<file path="src/rtl/ex_mc_alu.sv">
// Execute stage: single-cycle logic/shift/add/compare ops plus an iterative
// radix-2 restoring divider that writes HI/LO. All results are registered,
// so the downstream stage sees one result beat per accepted op.
// Handshake: an op is taken at a rising edge when valid_i & ready_o & ~flush_i;
// ready_o is high exactly when no divide is in flight.
module ex_mc_alu #(
    parameter int DATA_W     = 32,
    parameter int REG_ADDR_W = 5
) (
    input  logic                  clk,
    input  logic                  rst,
    input  logic                  valid_i,
    input  logic [3:0]            aluOp_i,
    input  logic [DATA_W-1:0]     reg1_i,
    input  logic [DATA_W-1:0]     reg2_i,
    input  logic [REG_ADDR_W-1:0] wd_i,
    input  logic                  wreg_i,
    input  logic                  flush_i,
    output logic                  ready_o,
    output logic                  valid_o,
    output logic [REG_ADDR_W-1:0] wd_o,
    output logic                  wreg_o,
    output logic [DATA_W-1:0]     wdata_o,
    output logic                  whilo_o,
    output logic [DATA_W-1:0]     hi_o,
    output logic [DATA_W-1:0]     lo_o
);

    localparam int SHAMT_W = $clog2(DATA_W);

    localparam logic [3:0] OP_OR   = 4'd1;
    localparam logic [3:0] OP_AND  = 4'd2;
    localparam logic [3:0] OP_XOR  = 4'd3;
    localparam logic [3:0] OP_NOR  = 4'd4;
    localparam logic [3:0] OP_SLL  = 4'd5;
    localparam logic [3:0] OP_SRL  = 4'd6;
    localparam logic [3:0] OP_SRA  = 4'd7;
    localparam logic [3:0] OP_ADDU = 4'd8;
    localparam logic [3:0] OP_SUBU = 4'd9;
    localparam logic [3:0] OP_SLT  = 4'd10;
    localparam logic [3:0] OP_SLTU = 4'd11;
    localparam logic [3:0] OP_DIV  = 4'd12;
    localparam logic [3:0] OP_DIVU = 4'd13;

    typedef enum logic [0:0] {IDLE, DIV_BUSY} state_t;

    state_t               state, state_next;
    logic [SHAMT_W-1:0]   counter;
    logic [DATA_W-1:0]    rem_q, quo_q, dvs_q;
    logic                 neg_quo_q, neg_rem_q;

    logic                 accept, is_div, div_zero, start_div, last_iter;
    logic [SHAMT_W-1:0]   shamt;
    logic [DATA_W-1:0]    alu_res;
    logic                 dvd_neg, dvs_neg;
    logic [DATA_W-1:0]    dvd_mag, dvs_mag;
    logic [DATA_W:0]      trial;
    logic                 ge;
    logic [DATA_W-1:0]    diff, rem_next, quo_next, quo_fix, rem_fix;

    assign ready_o   = (state == IDLE);
    assign accept    = valid_i & ready_o & ~flush_i;
    assign is_div    = (aluOp_i == OP_DIV) || (aluOp_i == OP_DIVU);
    assign div_zero  = (reg2_i == '0);
    assign start_div = accept & is_div & ~div_zero;
    assign last_iter = (counter == SHAMT_W'(DATA_W - 1));
    assign shamt     = reg1_i[SHAMT_W-1:0];

    // Single-cycle result; NOP, 14, 15 and divide codes produce zero here.
    always_comb begin
        alu_res = '0;
        case (aluOp_i)
            OP_OR:   alu_res = reg1_i | reg2_i;
            OP_AND:  alu_res = reg1_i & reg2_i;
            OP_XOR:  alu_res = reg1_i ^ reg2_i;
            OP_NOR:  alu_res = ~(reg1_i | reg2_i);
            OP_SLL:  alu_res = reg2_i << shamt;
            OP_SRL:  alu_res = reg2_i >> shamt;
            OP_SRA:  alu_res = $signed(reg2_i) >>> shamt;
            OP_ADDU: alu_res = reg1_i + reg2_i;
            OP_SUBU: alu_res = reg1_i - reg2_i;
            OP_SLT:  alu_res = {{(DATA_W-1){1'b0}}, ($signed(reg1_i) < $signed(reg2_i))};
            OP_SLTU: alu_res = {{(DATA_W-1){1'b0}}, (reg1_i < reg2_i)};
            default: alu_res = '0;
        endcase
    end

    // Operand magnitudes for the divider; only DIV treats operands as signed.
    always_comb begin
        dvd_neg = (aluOp_i == OP_DIV) & reg1_i[DATA_W-1];
        dvs_neg = (aluOp_i == OP_DIV) & reg2_i[DATA_W-1];
        dvd_mag = dvd_neg ? (~reg1_i + 1'b1) : reg1_i;
        dvs_mag = dvs_neg ? (~reg2_i + 1'b1) : reg2_i;
    end

    // One restoring step: shift next dividend bit into the partial remainder,
    // subtract the divisor when it fits. The remainder always stays below the
    // divisor, so DATA_W bits suffice once trial's top bit feeds the compare.
    always_comb begin
        trial    = {rem_q, quo_q[DATA_W-1]};
        ge       = trial[DATA_W] | (trial[DATA_W-1:0] >= dvs_q);
        diff     = trial[DATA_W-1:0] - dvs_q;
        rem_next = ge ? diff : trial[DATA_W-1:0];
        quo_next = {quo_q[DATA_W-2:0], ge};
        quo_fix  = neg_quo_q ? (~quo_next + 1'b1) : quo_next;
        rem_fix  = neg_rem_q ? (~rem_next + 1'b1) : rem_next;
    end

    // FSM state register.
    always_ff @(posedge clk or negedge rst) begin
        if (!rst) state <= IDLE;
        else      state <= state_next;
    end

    // FSM next state: flush dominates; divide-by-zero never enters DIV_BUSY.
    always_comb begin
        state_next = state;
        if (flush_i) begin
            state_next = IDLE;
        end else begin
            case (state)
                IDLE:     if (start_div) state_next = DIV_BUSY;
                DIV_BUSY: if (last_iter) state_next = IDLE;
                default:  state_next = IDLE;
            endcase
        end
    end

    // Divider datapath: load magnitudes on accept, iterate while busy.
    always_ff @(posedge clk or negedge rst) begin
        if (!rst) begin
            counter   <= '0;
            rem_q     <= '0;
            quo_q     <= '0;
            dvs_q     <= '0;
            neg_quo_q <= 1'b0;
            neg_rem_q <= 1'b0;
        end else if (flush_i) begin
            counter <= '0;
        end else if (start_div) begin
            counter   <= '0;
            rem_q     <= '0;
            quo_q     <= dvd_mag;
            dvs_q     <= dvs_mag;
            neg_quo_q <= dvd_neg ^ dvs_neg;
            neg_rem_q <= dvd_neg;
        end else if (state == DIV_BUSY) begin
            counter <= counter + SHAMT_W'(1);
            rem_q   <= rem_next;
            quo_q   <= quo_next;
        end
    end

    // Result registers: strobes default low each edge; data and HI/LO hold.
    always_ff @(posedge clk or negedge rst) begin
        if (!rst) begin
            valid_o <= 1'b0;
            wreg_o  <= 1'b0;
            whilo_o <= 1'b0;
            wd_o    <= '0;
            wdata_o <= '0;
            hi_o    <= '0;
            lo_o    <= '0;
        end else begin
            valid_o <= 1'b0;
            wreg_o  <= 1'b0;
            whilo_o <= 1'b0;
            if (flush_i) begin
                // strobes already cleared above
            end else if (state == DIV_BUSY && last_iter) begin
                valid_o <= 1'b1;
                whilo_o <= 1'b1;
                wdata_o <= '0;
                lo_o    <= quo_fix;
                hi_o    <= rem_fix;
            end else if (accept) begin
                wd_o <= wd_i;
                if (is_div) begin
                    if (div_zero) begin
                        valid_o <= 1'b1;
                        whilo_o <= 1'b1;
                        wdata_o <= '0;
                        lo_o    <= '1;
                        hi_o    <= reg1_i;
                    end
                end else begin
                    valid_o <= 1'b1;
                    wreg_o  <= wreg_i;
                    wdata_o <= alu_res;
                end
            end
        end
    end

endmodule
</file>
<file path="config.mk">
export PLATFORM = asap7
export DESIGN_NAME = ex_mc_alu
export DESIGN_NICKNAME = d
export VERILOG_FILES = /design/src/rtl/ex_mc_alu.sv
export SDC_FILE = /design/constraint.sdc
export NUM_CORES = 1
export LEC_CHECK = 0
export ABC_AREA = 0
export BUFFER_PORTS_ARGS = -buffer_cell BUFx2_ASAP7_75t_R
export CORE_MARGIN = 1
export CORE_UTILIZATION = 47
export CORNER = WC
export CTS_CLUSTER_DIAMETER = 20
export DETAILED_ROUTE_END_ITERATION = 12
export PLACE_DENSITY = 0.66
export SYNTH_ARGS = -nofsm -noshare
export SYNTH_HDL_FRONTEND = slang
export SYNTH_SLANG_ARGS = --single-unit
</file>
<file path="constraint.sdc">
# times in ps, capacitances in fF
create_clock -name clk -period 1749 [get_ports clk]
set_input_delay 174.9 -clock clk [delete_from_list [all_inputs] [get_ports clk]]
set_output_delay 174.9 -clock clk [all_outputs]
set_load 10 [all_outputs]
</file>
<file path="asap7_excerpts/config.mk">
# From asap7/config.mk (excerpt)
# The design's config.mk overrides what is set with ?=.
export DONT_USE_CELLS          = *x1p*_ASAP7* *xp*_ASAP7*
export DONT_USE_CELLS          += SDF* ICG*
export PLACE_DENSITY ?= 0.60
export MIN_ROUTING_LAYER       ?= M2
export MIN_CLK_ROUTING_LAYER   ?= M4
export MAX_ROUTING_LAYER       ?= M7
</file>
<file path="asap7_excerpts/tech.lef">
# From asap7/lef/asap7_tech_1x_201209.lef (excerpt)
LAYER M1
  TYPE ROUTING ;
  DIRECTION VERTICAL ;
  PITCH 0.036 ;
  WIDTH 0.018 ;
END M1
LAYER M2
  TYPE ROUTING ;
  DIRECTION HORIZONTAL ;
  WIDTH 0.018 ;
  PITCH 0.045 0.036 ;
END M2
LAYER M3
  TYPE ROUTING ;
  DIRECTION VERTICAL ;
  PITCH 0.036 ;
  WIDTH 0.018 ;
END M3
LAYER M4
  TYPE ROUTING ;
  DIRECTION HORIZONTAL ;
  PITCH 0.048 ;
  WIDTH 0.024 ;
END M4
LAYER M5
  TYPE ROUTING ;
  DIRECTION VERTICAL ;
  PITCH 0.048 ;
  WIDTH 0.024 ;
END M5
LAYER M6
  TYPE ROUTING ;
  DIRECTION HORIZONTAL ;
  PITCH 0.064 ;
  WIDTH 0.032 ;
END M6
LAYER M7
  TYPE ROUTING ;
  DIRECTION VERTICAL ;
  PITCH 0.064 ;
  WIDTH 0.032 ;
  TYPE ROUTING ;
  DIRECTION VERTICAL ;
END M7
# From asap7/lef/asap7sc7p5t_28_R_1x_220121a.lef (excerpt)
SITE asap7sc7p5t
  CLASS CORE ;
  SIZE 0.054 BY 0.270 ;
END asap7sc7p5t
</file>
<file path="asap7_excerpts/setRC.tcl">
# From asap7/setRC.tcl (excerpt)
# kohm/um and fF/um, for estimates until the routed wires are extracted.
set_layer_rc -layer M2 -resistance 4.62311E-02 -capacitance 1.84542E-01
set_layer_rc -layer M3 -resistance 3.63251E-02 -capacitance 1.53955E-01
set_layer_rc -layer M4 -resistance 2.03083E-02 -capacitance 1.89434E-01
set_layer_rc -layer M5 -resistance 1.93005E-02 -capacitance 1.71593E-01
set_layer_rc -layer M6 -resistance 1.18619E-02 -capacitance 1.76146E-01
set_layer_rc -layer M7 -resistance 1.25311E-02 -capacitance 1.47030E-01
set_wire_rc -signal -resistance 3.23151E-02 -capacitance 1.73323E-01
set_wire_rc -clock -resistance 5.13971E-02 -capacitance 1.44549E-01
</file>
<file path="asap7_excerpts/cells.lib">
/* Excerpt of the cell library that the flow read, with its values unchanged. It holds, for a
   selection of cell families, the type with the most total area after synthesis of run 1. Some
   cells of the worst setup path after synthesis of run 1 are included. Delay tables are given for
   some arcs of that path, cut to the rows and columns near its slews and loads. Of an arc's
   conditions, only those that set its delay on the path are kept. All files have the units and
   conditions of the first. Everything else is left out. */
/* asap7/lib/NLDM/asap7sc7p5t_AO_RVT_SS_nldm_211120.lib.gz */
library (asap7sc7p5t_AO_RVT_SS_nldm_211120) {
  delay_model : table_lookup;
  capacitive_load_unit (1,ff);
  leakage_power_unit : "1pW";
  time_unit : "1ps";
  voltage_unit : "1V";
  nom_temperature : 100;
  nom_voltage : 0.63;
  operating_conditions (PVT_0P63V_100C) {
    process : 1;
    temperature : 100;
    voltage : 0.63;
  }
  lu_table_template (delay_template_7x7_x1) {
    variable_1 : input_net_transition;
    variable_2 : total_output_net_capacitance;
  }
  cell (AO21x1_ASAP7_75t_R) {
    area : 0.08748;
    leakage_power () {
      value : 1595.57;
    }
    pin (Y) {
      direction : output;
      function : "(A1 * A2) + (B)";
      max_capacitance : 46.08;
    }
    pin (A1) {
      direction : input;
      capacitance : 0.514506;
    }
    pin (A2) {
      direction : input;
      capacitance : 0.528252;
    }
    pin (B) {
      direction : input;
      capacitance : 0.529141;
    }
  }
  cell (AO32x1_ASAP7_75t_R) {
    area : 0.11664;
    pin (Y) {
      direction : output;
      function : "(A1 * A2 * A3) + (B1 * B2)";
      max_capacitance : 46.08;
      timing () {
        related_pin : "A1";
        timing_sense : positive_unate;
        timing_type : combinational;
        when : "(A2 * A3 * B1 * !B2)";
        cell_rise (delay_template_7x7_x1) {
          index_1 ("10, 20");
          index_2 ("0.72, 1.44, 2.88");
          values ( \
            "33.7883, 39.6965, 49.9621", \
            "36.8552, 42.7514, 53.0324" \
          );
        }
      }
    }
    pin (A1) {
      direction : input;
      capacitance : 0.466978;
    }
    pin (A2) {
      direction : input;
      capacitance : 0.382854;
    }
    pin (A3) {
      direction : input;
      capacitance : 0.431154;
    }
    pin (B1) {
      direction : input;
      capacitance : 0.415392;
    }
    pin (B2) {
      direction : input;
      capacitance : 0.373094;
    }
  }
}
/* asap7/lib/NLDM/asap7sc7p5t_INVBUF_RVT_SS_nldm_220122.lib.gz */
library (asap7sc7p5t_INVBUF_RVT_SS_nldm_211120) {
  lu_table_template (delay_template_7x7_x1) {
    variable_1 : input_net_transition;
    variable_2 : total_output_net_capacitance;
  }
  cell (BUFx2_ASAP7_75t_R) {
    area : 0.0729;
    pin (Y) {
      direction : output;
      function : "A";
      max_capacitance : 92.16;
      timing () {
        related_pin : "A";
        timing_sense : positive_unate;
        timing_type : combinational;
        cell_fall (delay_template_7x7_x1) {
          index_1 ("5, 10, 20, 40, 80");
          index_2 ("5.76, 11.52");
          values ( \
            "40.2369, 54.6986", \
            "41.8852, 56.3616", \
            "45.5072, 60.0092", \
            "52.5143, 66.8659", \
            "64.2226, 78.8034" \
          );
        }
      }
    }
    pin (A) {
      direction : input;
      capacitance : 0.5065;
    }
  }
  cell (INVx1_ASAP7_75t_R) {
    area : 0.04374;
    pin (Y) {
      direction : output;
      function : "!A";
      max_capacitance : 46.08;
      timing () {
        related_pin : "A";
        timing_sense : negative_unate;
        timing_type : combinational;
        cell_rise (delay_template_7x7_x1) {
          index_1 ("5, 10, 20");
          index_2 ("0.72, 1.44, 2.88");
          values ( \
            "9.93603, 14.6233, 23.8787", \
            "11.7055, 16.4251, 25.6911", \
            "15.21, 20.0288, 29.3156" \
          );
        }
      }
    }
    pin (A) {
      direction : input;
      capacitance : 0.578766;
    }
  }
}
/* asap7/lib/NLDM/asap7sc7p5t_OA_RVT_SS_nldm_211120.lib.gz */
library (asap7sc7p5t_OA_RVT_SS_nldm_211120) {
  lu_table_template (delay_template_7x7_x1) {
    variable_1 : input_net_transition;
    variable_2 : total_output_net_capacitance;
  }
  cell (OA21x2_ASAP7_75t_R) {
    area : 0.10206;
    leakage_power () {
      value : 2495.68;
    }
    pin (Y) {
      direction : output;
      function : "(A1 * B) + (A2 * B)";
      max_capacitance : 92.16;
      timing () {
        related_pin : "A1";
        timing_sense : positive_unate;
        timing_type : combinational;
        cell_fall (delay_template_7x7_x1) {
          index_1 ("20, 40");
          index_2 ("1.44, 2.88");
          values ( \
            "39.8877, 45.1951", \
            "44.634, 49.9064" \
          );
        }
      }
    }
    pin (A1) {
      direction : input;
      capacitance : 0.513005;
    }
    pin (A2) {
      direction : input;
      capacitance : 0.542924;
    }
    pin (B) {
      direction : input;
      capacitance : 0.531608;
    }
  }
}
/* asap7/lib/NLDM/asap7sc7p5t_SEQ_RVT_SS_nldm_220123.lib */
library (asap7sc7p5t_SEQ_RVT_SS_nldm_220123) {
  cell (DFFASRHQNx1_ASAP7_75t_R) {
    area : 0.37908;
    leakage_power () {
      value : 4004.39;
    }
    pin (QN) {
      direction : output;
      function : "IQN";
      max_capacitance : 46.08;
    }
    pin (CLK) {
      direction : input;
      capacitance : 0.433982;
    }
    pin (D) {
      direction : input;
      capacitance : 0.527811;
    }
    pin (RESETN) {
      direction : input;
      capacitance : 0.704025;
    }
    pin (SETN) {
      direction : input;
      capacitance : 1.02641;
    }
    ff (IQN,IQNN) {
      clear : "!SETN";
      clocked_on : "CLK";
      next_state : "!D";
      preset : "!RESETN";
    }
  }
}
/* asap7/lib/NLDM/asap7sc7p5t_SIMPLE_RVT_SS_nldm_211120.lib.gz */
library (asap7sc7p5t_SIMPLE_RVT_SS_nldm_211120) {
  lu_table_template (delay_template_7x7_x1) {
    variable_1 : input_net_transition;
    variable_2 : total_output_net_capacitance;
  }
  cell (OR3x1_ASAP7_75t_R) {
    area : 0.08748;
    pin (Y) {
      direction : output;
      function : "(A) + (B) + (C)";
      max_capacitance : 46.08;
      timing () {
        related_pin : "A";
        timing_sense : positive_unate;
        timing_type : combinational;
        cell_fall (delay_template_7x7_x1) {
          index_1 ("20, 40");
          index_2 ("0.72, 1.44, 2.88");
          values ( \
            "43.2267, 48.7517, 57.772", \
            "48.7704, 54.2611, 63.2867" \
          );
        }
      }
    }
    pin (A) {
      direction : input;
      capacitance : 0.549179;
    }
    pin (B) {
      direction : input;
      capacitance : 0.510903;
    }
    pin (C) {
      direction : input;
      capacitance : 0.511424;
    }
  }
  cell (OR5x1_ASAP7_75t_R) {
    area : 0.11664;
    pin (Y) {
      direction : output;
      function : "(A) + (B) + (C) + (D) + (E)";
      max_capacitance : 46.08;
      timing () {
        related_pin : "E";
        timing_sense : positive_unate;
        timing_type : combinational;
        cell_fall (delay_template_7x7_x1) {
          index_1 ("20, 40, 80");
          index_2 ("0.72, 1.44, 2.88");
          values ( \
            "73.7134, 80.7947, 91.9709", \
            "76.7967, 83.8743, 95.0801", \
            "81.9727, 89.0235, 100.183" \
          );
        }
      }
    }
    pin (A) {
      direction : input;
      capacitance : 0.483058;
    }
    pin (B) {
      direction : input;
      capacitance : 0.434739;
    }
    pin (C) {
      direction : input;
      capacitance : 0.433194;
    }
    pin (D) {
      direction : input;
      capacitance : 0.434474;
    }
    pin (E) {
      direction : input;
      capacitance : 0.47167;
    }
  }
  cell (XNOR2x2_ASAP7_75t_R) {
    area : 0.16038;
    leakage_power () {
      value : 3279.96;
    }
    pin (Y) {
      direction : output;
      function : "(A * B) + (!A * !B)";
      max_capacitance : 92.16;
    }
    pin (A) {
      direction : input;
      capacitance : 0.902191;
    }
    pin (B) {
      direction : input;
      capacitance : 0.858791;
    }
  }
}
</file>
Use of the excerpt's cells after synthesis of run 1
Cells by type
  DFFASRHQNx1: count 208, area 78.849 um2
  AO21x1: count 424, area 37.092 um2
  XNOR2x2: count 163, area 26.142 um2
  OA21x2: count 220, area 22.453 um2
  BUFx2: count 273, area 19.902 um2
  OR3x1: count 157, area 13.734 um2
  INVx1: count 292, area 12.772 um2
  AO32x1: count 37, area 4.316 um2
  OR5x1: count 15, area 1.750 um2
  other types (31): count 1458, area 161.022 um2
  all cells: count 3247, area 378.030 um2

Cell delays on the worst setup path before layout of run 1
No wires, ideal clock.
Start of the path
  kind: input-to-reg
  arrival at the input port: 174.9 ps
Arcs
  BUFx2: pins A->Y, edges fall->fall, input slew 0.0 ps, load capacitance 6.62 fF, cell delay 40.7 ps, output arrival 215.6 ps
  OR5x1: pins E->Y, edges fall->fall, input slew 39.6 ps, load capacitance 1.93 fF, cell delay 87.6 ps, output arrival 303.2 ps
  OR5x1: pins D->Y, edges fall->fall, input slew 39.2 ps, load capacitance 1.98 fF, cell delay 87.1 ps, output arrival 390.3 ps
  OR3x1: pins A->Y, edges fall->fall, input slew 39.8 ps, load capacitance 1.49 fF, cell delay 54.5 ps, output arrival 444.8 ps
  OR3x1: pins C->Y, edges fall->fall, input slew 26.7 ps, load capacitance 1.94 fF, cell delay 56.2 ps, output arrival 501.0 ps
  OR5x1: pins D->Y, edges fall->fall, input slew 31.0 ps, load capacitance 0.92 fF, cell delay 76.4 ps, output arrival 577.4 ps
  OR2x2: pins B->Y, edges fall->fall, input slew 28.5 ps, load capacitance 1.96 fF, cell delay 43.3 ps, output arrival 620.8 ps
  OR5x1: pins E->Y, edges fall->fall, input slew 20.3 ps, load capacitance 1.03 fF, cell delay 76.9 ps, output arrival 697.6 ps
  BUFx2: pins A->Y, edges fall->fall, input slew 29.7 ps, load capacitance 5.80 fF, cell delay 49.0 ps, output arrival 746.6 ps
  OA21x2: pins A1->Y, edges fall->fall, input slew 35.8 ps, load capacitance 1.08 fF, cell delay 42.3 ps, output arrival 789.0 ps
  INVx1: pins A->Y, edges fall->rise, input slew 16.3 ps, load capacitance 1.03 fF, cell delay 16.0 ps, output arrival 805.0 ps
  BUFx2: pins A->Y, edges rise->rise, input slew 20.1 ps, load capacitance 5.61 fF, cell delay 44.4 ps, output arrival 849.3 ps
  BUFx2: pins A->Y, edges rise->rise, input slew 45.3 ps, load capacitance 5.11 fF, cell delay 50.9 ps, output arrival 900.2 ps
  AO21x1: pins A2->Y, edges rise->rise, input slew 42.2 ps, load capacitance 0.46 fF, cell delay 33.3 ps, output arrival 933.5 ps
  AO32x1: pins A1->Y, edges rise->rise, input slew 15.3 ps, load capacitance 0.51 fF, cell delay 33.7 ps, output arrival 967.2 ps
  BUFx2: pins A->Y, edges rise->rise, input slew 22.9 ps, load capacitance 0.53 fF, cell delay 27.5 ps, output arrival 994.8 ps
At the end point
  arrival: 994.8 ps
  required time: 1715.7 ps
  slack: 721.0 ps

==> results of run 1 <==
[cell type report]
cell class | count | area [sq um]
inverters | 292 | 12.87
flip-flops and latches | 208 | 78.85
multi-input cells | 2473 | 266.5
tie cells | 208 | 9.098
well taps | 261 | 7.611
clock buffers | 21 | 5.511
repair buffers | 237 | 17.80
fillers | 4446 | 395.8
clock inverters | 5 | 0.5249
[cells by family (layout without fill, tap and decap cells)]
logic type      after synthesis  in the layout  share of synthesized area [%]
other cells                   1            208                        0.01157
buf+inv                     565            555                          8.643
flops                       208            208                          20.86
fa+ha+maj                    66             66                          2.349
simple gates               1012           1012                          24.41
compound gates             1200           1200                          35.45
xor+xnor                    195            195                          8.281
[cells in the final DEF, fill, tap and decap left out, types with 14 or more instances in the layout]
cell type | Yosys | final
AO22x1 | 26 | 26
AO21x1 | 424 | 422
NOR2x1 | 144 | 144
TIEHIx1 | 1 | 208
XOR2x2 | 30 | 30
AOI211x1 | 17 | 17
OR4x1 | 38 | 38
OAI22x1 | 26 | 26
MAJx2 | 63 | 63
AND4x1 | 41 | 41
NAND2x1 | 151 | 151
OA222x2 | 14 | 14
XNOR2x2 | 163 | 163
AND5x1 | 14 | 14
OA22x2 | 21 | 21
INVx1 | 292 | 286
AO32x1 | 37 | 37
NOR3x1 | 16 | 16
AOI22x1 | 38 | 38
DFFASRHQNx1 | 208 | 208
OA211x2 | 127 | 127
OA21x2 | 220 | 220
BUFx2 | 273 | 219
AND2x2 | 232 | 232
AND3x1 | 123 | 123
OR2x2 | 73 | 73
OR5x1 | 15 | 15
OR3x1 | 157 | 157
AO221x1 | 41 | 41
AOI21x1 | 101 | 101
OAI21x1 | 70 | 70
[worst max-delay path: cells and delay by family]
family                 cells  cell delay [ps]
AO/OA/AOI/OAI              2              187
buffers and inverters      3              309
AND/OR/NAND/NOR            8              572
[final timing paths]
check                                         end  cells past startpoint                  from
max in group asynchronous  wdata_o[4]$_DFFE_PN0P_                      3                   rst
max                          rem_q[3]$_DFFE_PN0P_                     13             reg2_i[2]
min in group clk                 wreg_o$_DFF_PN0_                      2                wreg_i
min reg2reg                  lo_o[21]$_DFFE_PN0P_                      1  lo_o[21]$_DFFE_PN0P_
max reg2reg                  lo_o[30]$_DFFE_PN0P_                     16  dvs_q[0]$_DFFE_PN0P_
min                           hi_o[3]$_DFFE_PN0P_                      1                   rst
[sequential cells by signal (all words and copies together), names as in the netlist]
signal,flops
wreg_o,1
lo_o,32
counter,5
state,1
whilo_o,1
neg_quo_q,1
wdata_o,32
rem_q,32
wd_o,5
valid_o,1
neg_rem_q,1
hi_o,32
dvs_q,32
quo_q,32
[per-layer routing]
| layer | global-route usage [%] | wire [um] | up-vias | part of all wire [%] |
|---|---|---|---|---|
| M7 | 0 | 0 | - | 0 |
| M6 | 0.2291 | 26 | 0 | 0.21 |
| M5 | 2.684 | 339 | 6 | 2.8 |
| M4 | 6.379 | 1987 | 275 | 16 |
| M3 | 29.53 | 5656 | 2859 | 47 |
| M2 | 35.21 | 4121 | 18300 | 34 |
| M1 | - | - | 11660 | - |
[where the power goes]
| group | internal [mW] | switching, mW | total, mW |
|---|---|---|---|
| clock network | 0.0528 | 0.0430 | 0.0959 |
| registers | 0.115 | 0.0264 | 0.142 |
| logic | 0.197 | 0.243 | 0.443 |
==> metrics.txt, run 1 <==
CP Max Fanout=between 70 and 80; CP max stage cell=BUFx2; IR Drop Worst-Case VDD=between 0.9 and 1 mV; period utilization=between 60 and 70%; Root Buffer=BUFx8; Final Hold Fails=0; Worst-path clk slew=22 ps; area leader, netlist=DFFASRHQNx1; Initial Utilization=a little under half; PwrDens=between 1500 and 2000 nW/um^2; Clock Tree Buf Depth=3; hold_ws=69.41 ps; DRC violations left=0; register area share after synthesis=20.86%; Mapped Cells=3247; Antenna diodes=0; Post-CTS Setup Inserts=0; Synth Flop Type=DFFASRHQNx1; Commonest cells post-synth=424 x AO21x1, 292 x INVx1, 273 x BUFx2; non-filler instance count after layout=roughly 3700; critical path type=input port to flip-flop; Final Max Tran Viols=0; vias in the first global route=roughly 27000; relative slew slack=about 11%; design area=roughly 400 sq um; leakage power=approximately 4300 nW; Initial DRT Pass Iterations=4; Yosys warnings=1; top cells by area, synth=DFFASRHQNx1 21%, AO21x1 9.8%, XNOR2x2 6.9%, OA21x2 5.9%, AND2x2 5.4%; Total Power=approximately 0.68 mW; GRT overflow=0; RSZ-0062 raised after global routing=false; min-delay worst type=input port to asynchronous set/reset pin; CP Cell Sequence=BUFx2, OR5x1, OR5x1, OR3x1, OR3x1, OR5x1, OR2x2, OR5x1, NAND2x1, BUFx5, AO21x2, BUFx2, AO32x1; pre-CTS worst setup slack=roughly 470 ps; Via density=8.934; Detailed Place HPWL=between 9000 and 10000 um; Avg Cell Area, Syn=between 0.1 and 0.15 sq um; status=finished clean; CP Capture Type=flip-flop; Async SR Flop Fraction=100.0%; placed insts=3679; routed vias=roughly 33000; placeable core region=794.6 sq um; Register-to-Register Setup Slack=610 ps; Yosys reg bits=between 200 and 250; die area=921.7 sq um; data arrival time of the critical path=about 1300 ps; count of boundary I/O pins=between 150 and 200; Mapped Area=approximately 380 sq um; CTS tree=done; fin worst setup slack=about 560 ps; ANT nets after route=0; max frequency=between 800 and 900 MHz; Site Rows=104; Post-DP Area=around 400 sq um; 1st-iter DRT viols=between 800 and 900; routed len/inst=approximately 3.3 um; count leader, synth=AO21x1; final core utilization=50.19%; htree depth=1; Max Cap Viol=0; Slowest Stage Delay on Critical Path=153 ps; post-synthesis cell type count=40; crit start category=input port; Least-Margin Pin Slew=around 280 ps; top cell type's share of synthesized area=about a fifth; Sink Count=208; area grow syn2layout=5.484%; first-pass GRT wire length=17160 um; final wirelength=~12000 um; cts bufs inserted=15; GR Util All Layers=about 15%; final net count=3516; Port Buf Inserts=roughly 180; hold_buf cts=0; setup violators final=0; Die Ht=a little over 30 um; Final TNS setup=0 ps; pin count of the biggest net entering global routing=72; post_cts resized=0; Crit path top cell by count=OR5x1; die width=between 30 and 40 um; Period minus WS final=1193 ps; layout cell share with drive strength beyond 1=36.03%; Final Wtd Congestion=between 0.6 and 0.7; Clock Latency Late Sink=124 ps; Worst Path Required=around 1800 ps; Layout Skew=between 10 and 15 ps
(Power assumes the default switching activity.)
==> run 2, diff against run 1 <==
PLACE_DENSITY = 0.69   (was 0.66)
clock period = 1075 ps   (was 1749 ps; I/O delays follow)
==> metrics.txt, run 2 (synthesis results as in run 1) <==
Antenna diodes=0; most common cell after layout, fill and taps aside=AO21x1; Top Family by Delay on Critical Path=compound AO/OA/AOI/OAI gates; Initial DRT Pass Iterations=5; period utilization=a little over nine tenths; IR Drop Worst-Case VDD=about 1.8 mV; WL M2=between 4000 and 5000 um; R2R Path Start=quo_q[31]$_DFFE_PN0P_; pin count of the biggest net entering global routing=86; Post-DP Area=approximately 400 sq um; die area=around 920 sq um; Post-CTS Setup Inserts=0; count of boundary I/O pins=between 150 and 200; Slowest Stage Delay on Critical Path=between 100 and 150 ps; placeable core region=between 700 and 800 sq um; CP Max Fanout=17; Via density=roughly 9; depth of the most critical reg-to-reg path=15; PwrDens=2789 nW/um^2; Max Cap Viol=0; DRC violations left=0; relative slew slack=-4.038%; CP Capture Type=flip-flop; Clock Latency Late Sink=~130 ps; CTS tree=done; Final Hold Fails=0; reg2reg end=hi_o[28]$_DFFE_PN0P_; Final TNS setup=0 ps; setup violators final=0; cts bufs inserted=15; routed len/inst=3.235 um; max frequency=992.1 MHz; htree depth=1; CP max stage cell=DFFASRHQNx1; Site Rows=roughly 100; post_cts resized=0; failing checks=max-slew violations; leakage power=about 4400 nW; critical path depth=15; final core utilization=50.67%; data arrival time of the critical path=1100 ps; Initial Utilization=47.58%; Die Ht=around 30 um; Fill cells=4417; crit path to=hi_o[28]$_DFFE_PN0P_; CP Cell Sequence=AND2x2, FAx1, AO21x1, AO22x1, AO21x1, AO211x2, AO211x2, BUFx2, NAND3x1, NAND2x1, AND4x1, AND4x1, AO21x1, AND4x1, OR3x1; area grow syn2layout=6.503%; routed wl M4=1974 um; Detailed Place HPWL=9508 um; worst path bufs/invs=1; CP Launch Point=quo_q[31]$_DFFE_PN0P_; die width=a little over 30 um; Worst-path clk slew=between 20 and 25 ps; Layout Skew=15.38 ps; Port Buf Inserts=around 180; routed vias=between 30000 and 40000; first-pass GRT wire length=approximately 17000 um; GRT overflow=0; Root Buffer=BUFx8; final net count=3561; 1st-iter DRT viols=just over 900; critical path type=flip-flop to flip-flop; most frequent cells in the layout=422 x AO21x1, 285 x INVx1, 245 x BUFx2; layout cell share with drive strength beyond 1=36.85%; Worst Path Required=approximately 1200 ps; crit start category=flip-flop; Least-Margin Pin Slew=~330 ps; ANT nets after route=0; design area=about 400 sq um; vias in the first global route=roughly 28000; Register-to-Register Setup Slack=about 67 ps; RSZ-0062 raised after global routing=false; M3 WL=5763 um; GR Util All Layers=15.09%; Final Max Tran Viols=18; Clock Tree Buf Depth=3; Sink Count=208; Period minus WS final=1008 ps; final wirelength=12120 um; status=complete, but fails checks; Final Wtd Congestion=0.6696; min-delay worst type=input port to flip-flop
## run 2: changes by cell type in the layout (fill, tap and decap cells not counted), sizes merged
cell     delta
CKINVDC     +1
BUF        +42
## run 2: area by class of cell
| type | count | area, sq um | share of cell area (%) |
|---|---|---|---|
| clock buffers | 18 | 4.826 | 1.199 |
| clock inverters | 6 | 0.8894 | 0.2209 |
| inverters | 292 | 12.89 | 3.201 |
| multi-input cells | 2473 | 266.5 | 66.19 |
| flip-flops and latches | 208 | 78.85 | 19.58 |
| well taps | 261 | 7.611 | 1.890 |
| tie cells | 208 | 9.098 | 2.260 |
| repair buffers | 282 | 21.96 | 5.454 |
## run 2: stage by stage
| step | hold WS (ps) | power, mW | instances | worst slack (ps) |
|---|---|---|---|---|
| after floorplan | 79.06 | 0.8461 | 3454 | 114.4 |
| after global placement | 82.61 | 0.9635 | 3723 | 59.77 |
| after detailed placement | 83.45 | 0.9659 | 3723 | 50.90 |
| after CTS | 3.800 | 1.113 | 3748 | 84.47 |
| after global routing | 3.189 | 1.155 | 3748 | 57.91 |
| final | 9.974 | 1.123 | 3748 | 67.06 |
## run 2: power by group
part	switching, mW	internal, mW	leakage, nW
Sequential	0.0406	0.187	487
Clock	0.0706	0.0766	115
Combinational	0.407	0.337	3770
## run 2: timing repair
action                                  CTS  global route
endpoints found under the hold margin    19             0
endpoints found under the setup margin    0             0
hold buffers                              1             0
## run 2: metal layers
| metal | vias to the layer above | share of wire [%] | track usage, % |
|---|---|---|---|
| M2 | 18560 | 33 | 34.63 |
| M1 | 11750 | - | - |
| M4 | 307 | 16 | 5.940 |
| M3 | 2860 | 48 | 30.38 |
| M7 | - | 0.0082 | 0 |
| M5 | 16 | 2.7 | 2.467 |
| M6 | 2 | 0.18 | 0.2022 |
## run 2: worst min path at each step
| stage | to | slack [ps] | cells past startpoint | from |
|---|---|---|---|---|
| global route | wreg_o$_DFF_PN0_ | 3 | 2 | wreg_i |
| CTS | wreg_o$_DFF_PN0_ | 4 | 2 | wreg_i |
| floorplan | wdata_o[1]$_DFFE_PN0P_ | 79 | 1 | wdata_o[1]$_DFFE_PN0P_ |
| finish | wreg_o$_DFF_PN0_ | 10 | 2 | wreg_i |
| global placement | wdata_o[22]$_DFFE_PN0P_ | 83 | 1 | wdata_o[22]$_DFFE_PN0P_ |
| detailed placement | rem_q[31]$_DFFE_PN0P_ | 83 | 1 | rem_q[31]$_DFFE_PN0P_ |
## run 2: worst register-to-register path: cells and delay by family, from the launching register on
kind / cells / stage delay, ps
flip-flops: 1 / 118
AND/OR/NAND/NOR: 7 / 356
AO/OA/AOI/OAI: 6 / 384
buffers and inverters: 1 / 76
adder cells (fa/ha/maj): 1 / 43
==> run 3, diff against run 2 <==
GPL_ROUTABILITY_DRIVEN = 0   (was unset)
PLACE_DENSITY = 0.66   (was 0.69)
clock period = 1277 ps   (was 1075 ps; I/O delays follow)
==> metrics.txt, run 3 (synthesis results as in run 1) <==
first-pass GRT wire length=roughly 17000 um; most common cell after layout, fill and taps aside=AO21x1; Worst-path clk slew=24 ps; ANT nets after route=0; GRT overflow=0; cts bufs inserted=15; count of boundary I/O pins=183; setup violators final=0; Period minus WS final=around 1100 ps; placed insts=between 3000 and 4000; Max Cap Viol=0; CP Cell Sequence=AND2x2, FAx1, AO21x1, AO22x1, AO21x1, AO211x2, AO211x2, BUFx3, AND3x1, XNOR2x2, NOR2x1, AND4x1, AO21x1, AND4x1, OR3x1; GR Util All Layers=15.00%; pin count of the biggest net entering global routing=between 80 and 90; post_cts resized=0; 1st-iter DRT viols=858; Initial DRT Pass Iterations=4; routed vias=around 33000; leakage power=4293 nW; routed wl M4=approximately 2000 um; layout cell share with drive strength beyond 1=between 30% and 40%; Final Hold Fails=0; area grow syn2layout=5.473%; Sink Count=between 200 and 250; Die Ht=around 30 um; R2R Path Start=quo_q[31]$_DFFE_PN0P_; M3 WL=roughly 5600 um; CP Capture Type=flip-flop; Register-to-Register Setup Slack=191 ps; Site Rows=between 100 and 150; final net count=3515; critical path type=flip-flop to flip-flop; CP max stage cell=DFFASRHQNx1; Port Buf Inserts=182; die area=~920 sq um; CTS tree=done; min-delay worst type=input port to asynchronous set/reset pin; Post-CTS Setup Inserts=0; RSZ-0062 raised after global routing=false; Slowest Stage Delay on Critical Path=between 100 and 150 ps; Clock Latency Late Sink=125 ps; WL M2=~4100 um; CP Max Fanout=30; reg2reg end=hi_o[28]$_DFFE_PN0P_; PwrDens=approximately 2300 nW/um^2; Least-Margin Pin Slew=roughly 270 ps; vias in the first global route=~27000; Final TNS setup=0 ps; Initial Utilization=about 48%; Antenna diodes=0; Via density=between 8 and 9; hold_buf cts=0; depth of the most critical reg-to-reg path=15; placeable core region=roughly 800 sq um; status=finished clean; non-filler instance count after layout=3703; IR Drop Worst-Case VDD=between 1 and 1.5 mV; crit start category=flip-flop; max frequency=between 900 and 1000 MHz; Root Buffer=BUFx8; Final Max Tran Viols=0; Crit path top cell by count=AO21x1; Layout Skew=12.47 ps; final wirelength=about 12000 um; Clock Tree Buf Depth=3; routed len/inst=roughly 3.2 um; most frequent cells in the layout=422 x AO21x1, 286 x INVx1, 232 x AND2x2; Detailed Place HPWL=9332 um; data arrival time of the critical path=between 1000 and 1500 ps; die width=roughly 30 um; htree depth=1; relative slew slack=14.96%; DRC violations left=0; period utilization=around 85%; Worst Path Required=1365 ps
## run 3: cell count changes in the layout (fill, tap and decap cells not counted), moves of 2 or more
cell and delta:
BUFx2 -29, BUFx3 -11, BUFx6f -5, INVx3 +2, INVx6 -2
## run 3: layout make-up
type / count / area, sq um
timing repair buffer: 236 / 18.08
fill: 4521 / 395.8
inverter: 292 / 12.87
tie: 208 / 9.098
clock buffer: 19 / 4.870
sequential: 208 / 78.85
clock inverter: 6 / 0.8456
multi-input combinational: 2473 / 266.5
tap: 261 / 7.611
## run 3: worst max-delay path by stage
stage,startpoint,end,slack (ps)
global route,quo_q[31]$_DFFE_PN0P_,hi_o[27]$_DFFE_PN0P_,172
finish,quo_q[31]$_DFFE_PN0P_,hi_o[28]$_DFFE_PN0P_,191
global placement,reg2_i[2],hi_o[27]$_DFFE_PN0P_,174
floorplan,reg2_i[4],hi_o[30]$_DFFE_PN0P_,296
detailed placement,reg2_i[2],hi_o[27]$_DFFE_PN0P_,164
CTS,quo_q[31]$_DFFE_PN0P_,hi_o[27]$_DFFE_PN0P_,213
## run 3: through the flow
| step | hold slack (ps) | power [mW] | utilization [%] | area [sq um] | setup slack, ps |
|---|---|---|---|---|---|
| floorplan | 79.06 | 0.7130 | - | 387.1 | 296.2 |
| global placement | 82.59 | 0.7912 | 49.46 | 393.0 | 174.4 |
| detailed placement | 82.73 | 0.7932 | 49.46 | 393.0 | 164.4 |
| CTS | 18.65 | 0.9166 | 50.18 | 398.7 | 212.8 |
| global route | 15.92 | 0.9518 | 50.18 | 398.7 | 171.5 |
| finish | 13.31 | 0.9242 | 50.18 | 398.7 | 191.2 |
## run 3: power by group
part,total (mW),switching [mW],internal [mW]
sequential,0.194,0.0364,0.157
combinational,0.606,0.332,0.269
clock,0.124,0.0598,0.0643
## run 3: critical path: cells and delay by family, from the launching register on
kind,cells,cell delay [ps]
flip-flops,1,127
AND/OR/NAND/NOR,6,322
adder cells (fa/ha/maj),1,43
XOR/XNOR,1,75
AO/OA/AOI/OAI,6,372
buffers and inverters,1,97
## run 3: metal layers
metal	GRT usage, %	share of wire [%]
M6	0.1415	0.14
M7	0	0
M5	2.325	2.4
M4	6.830	17
M2	34.93	34
M3	29.21	46
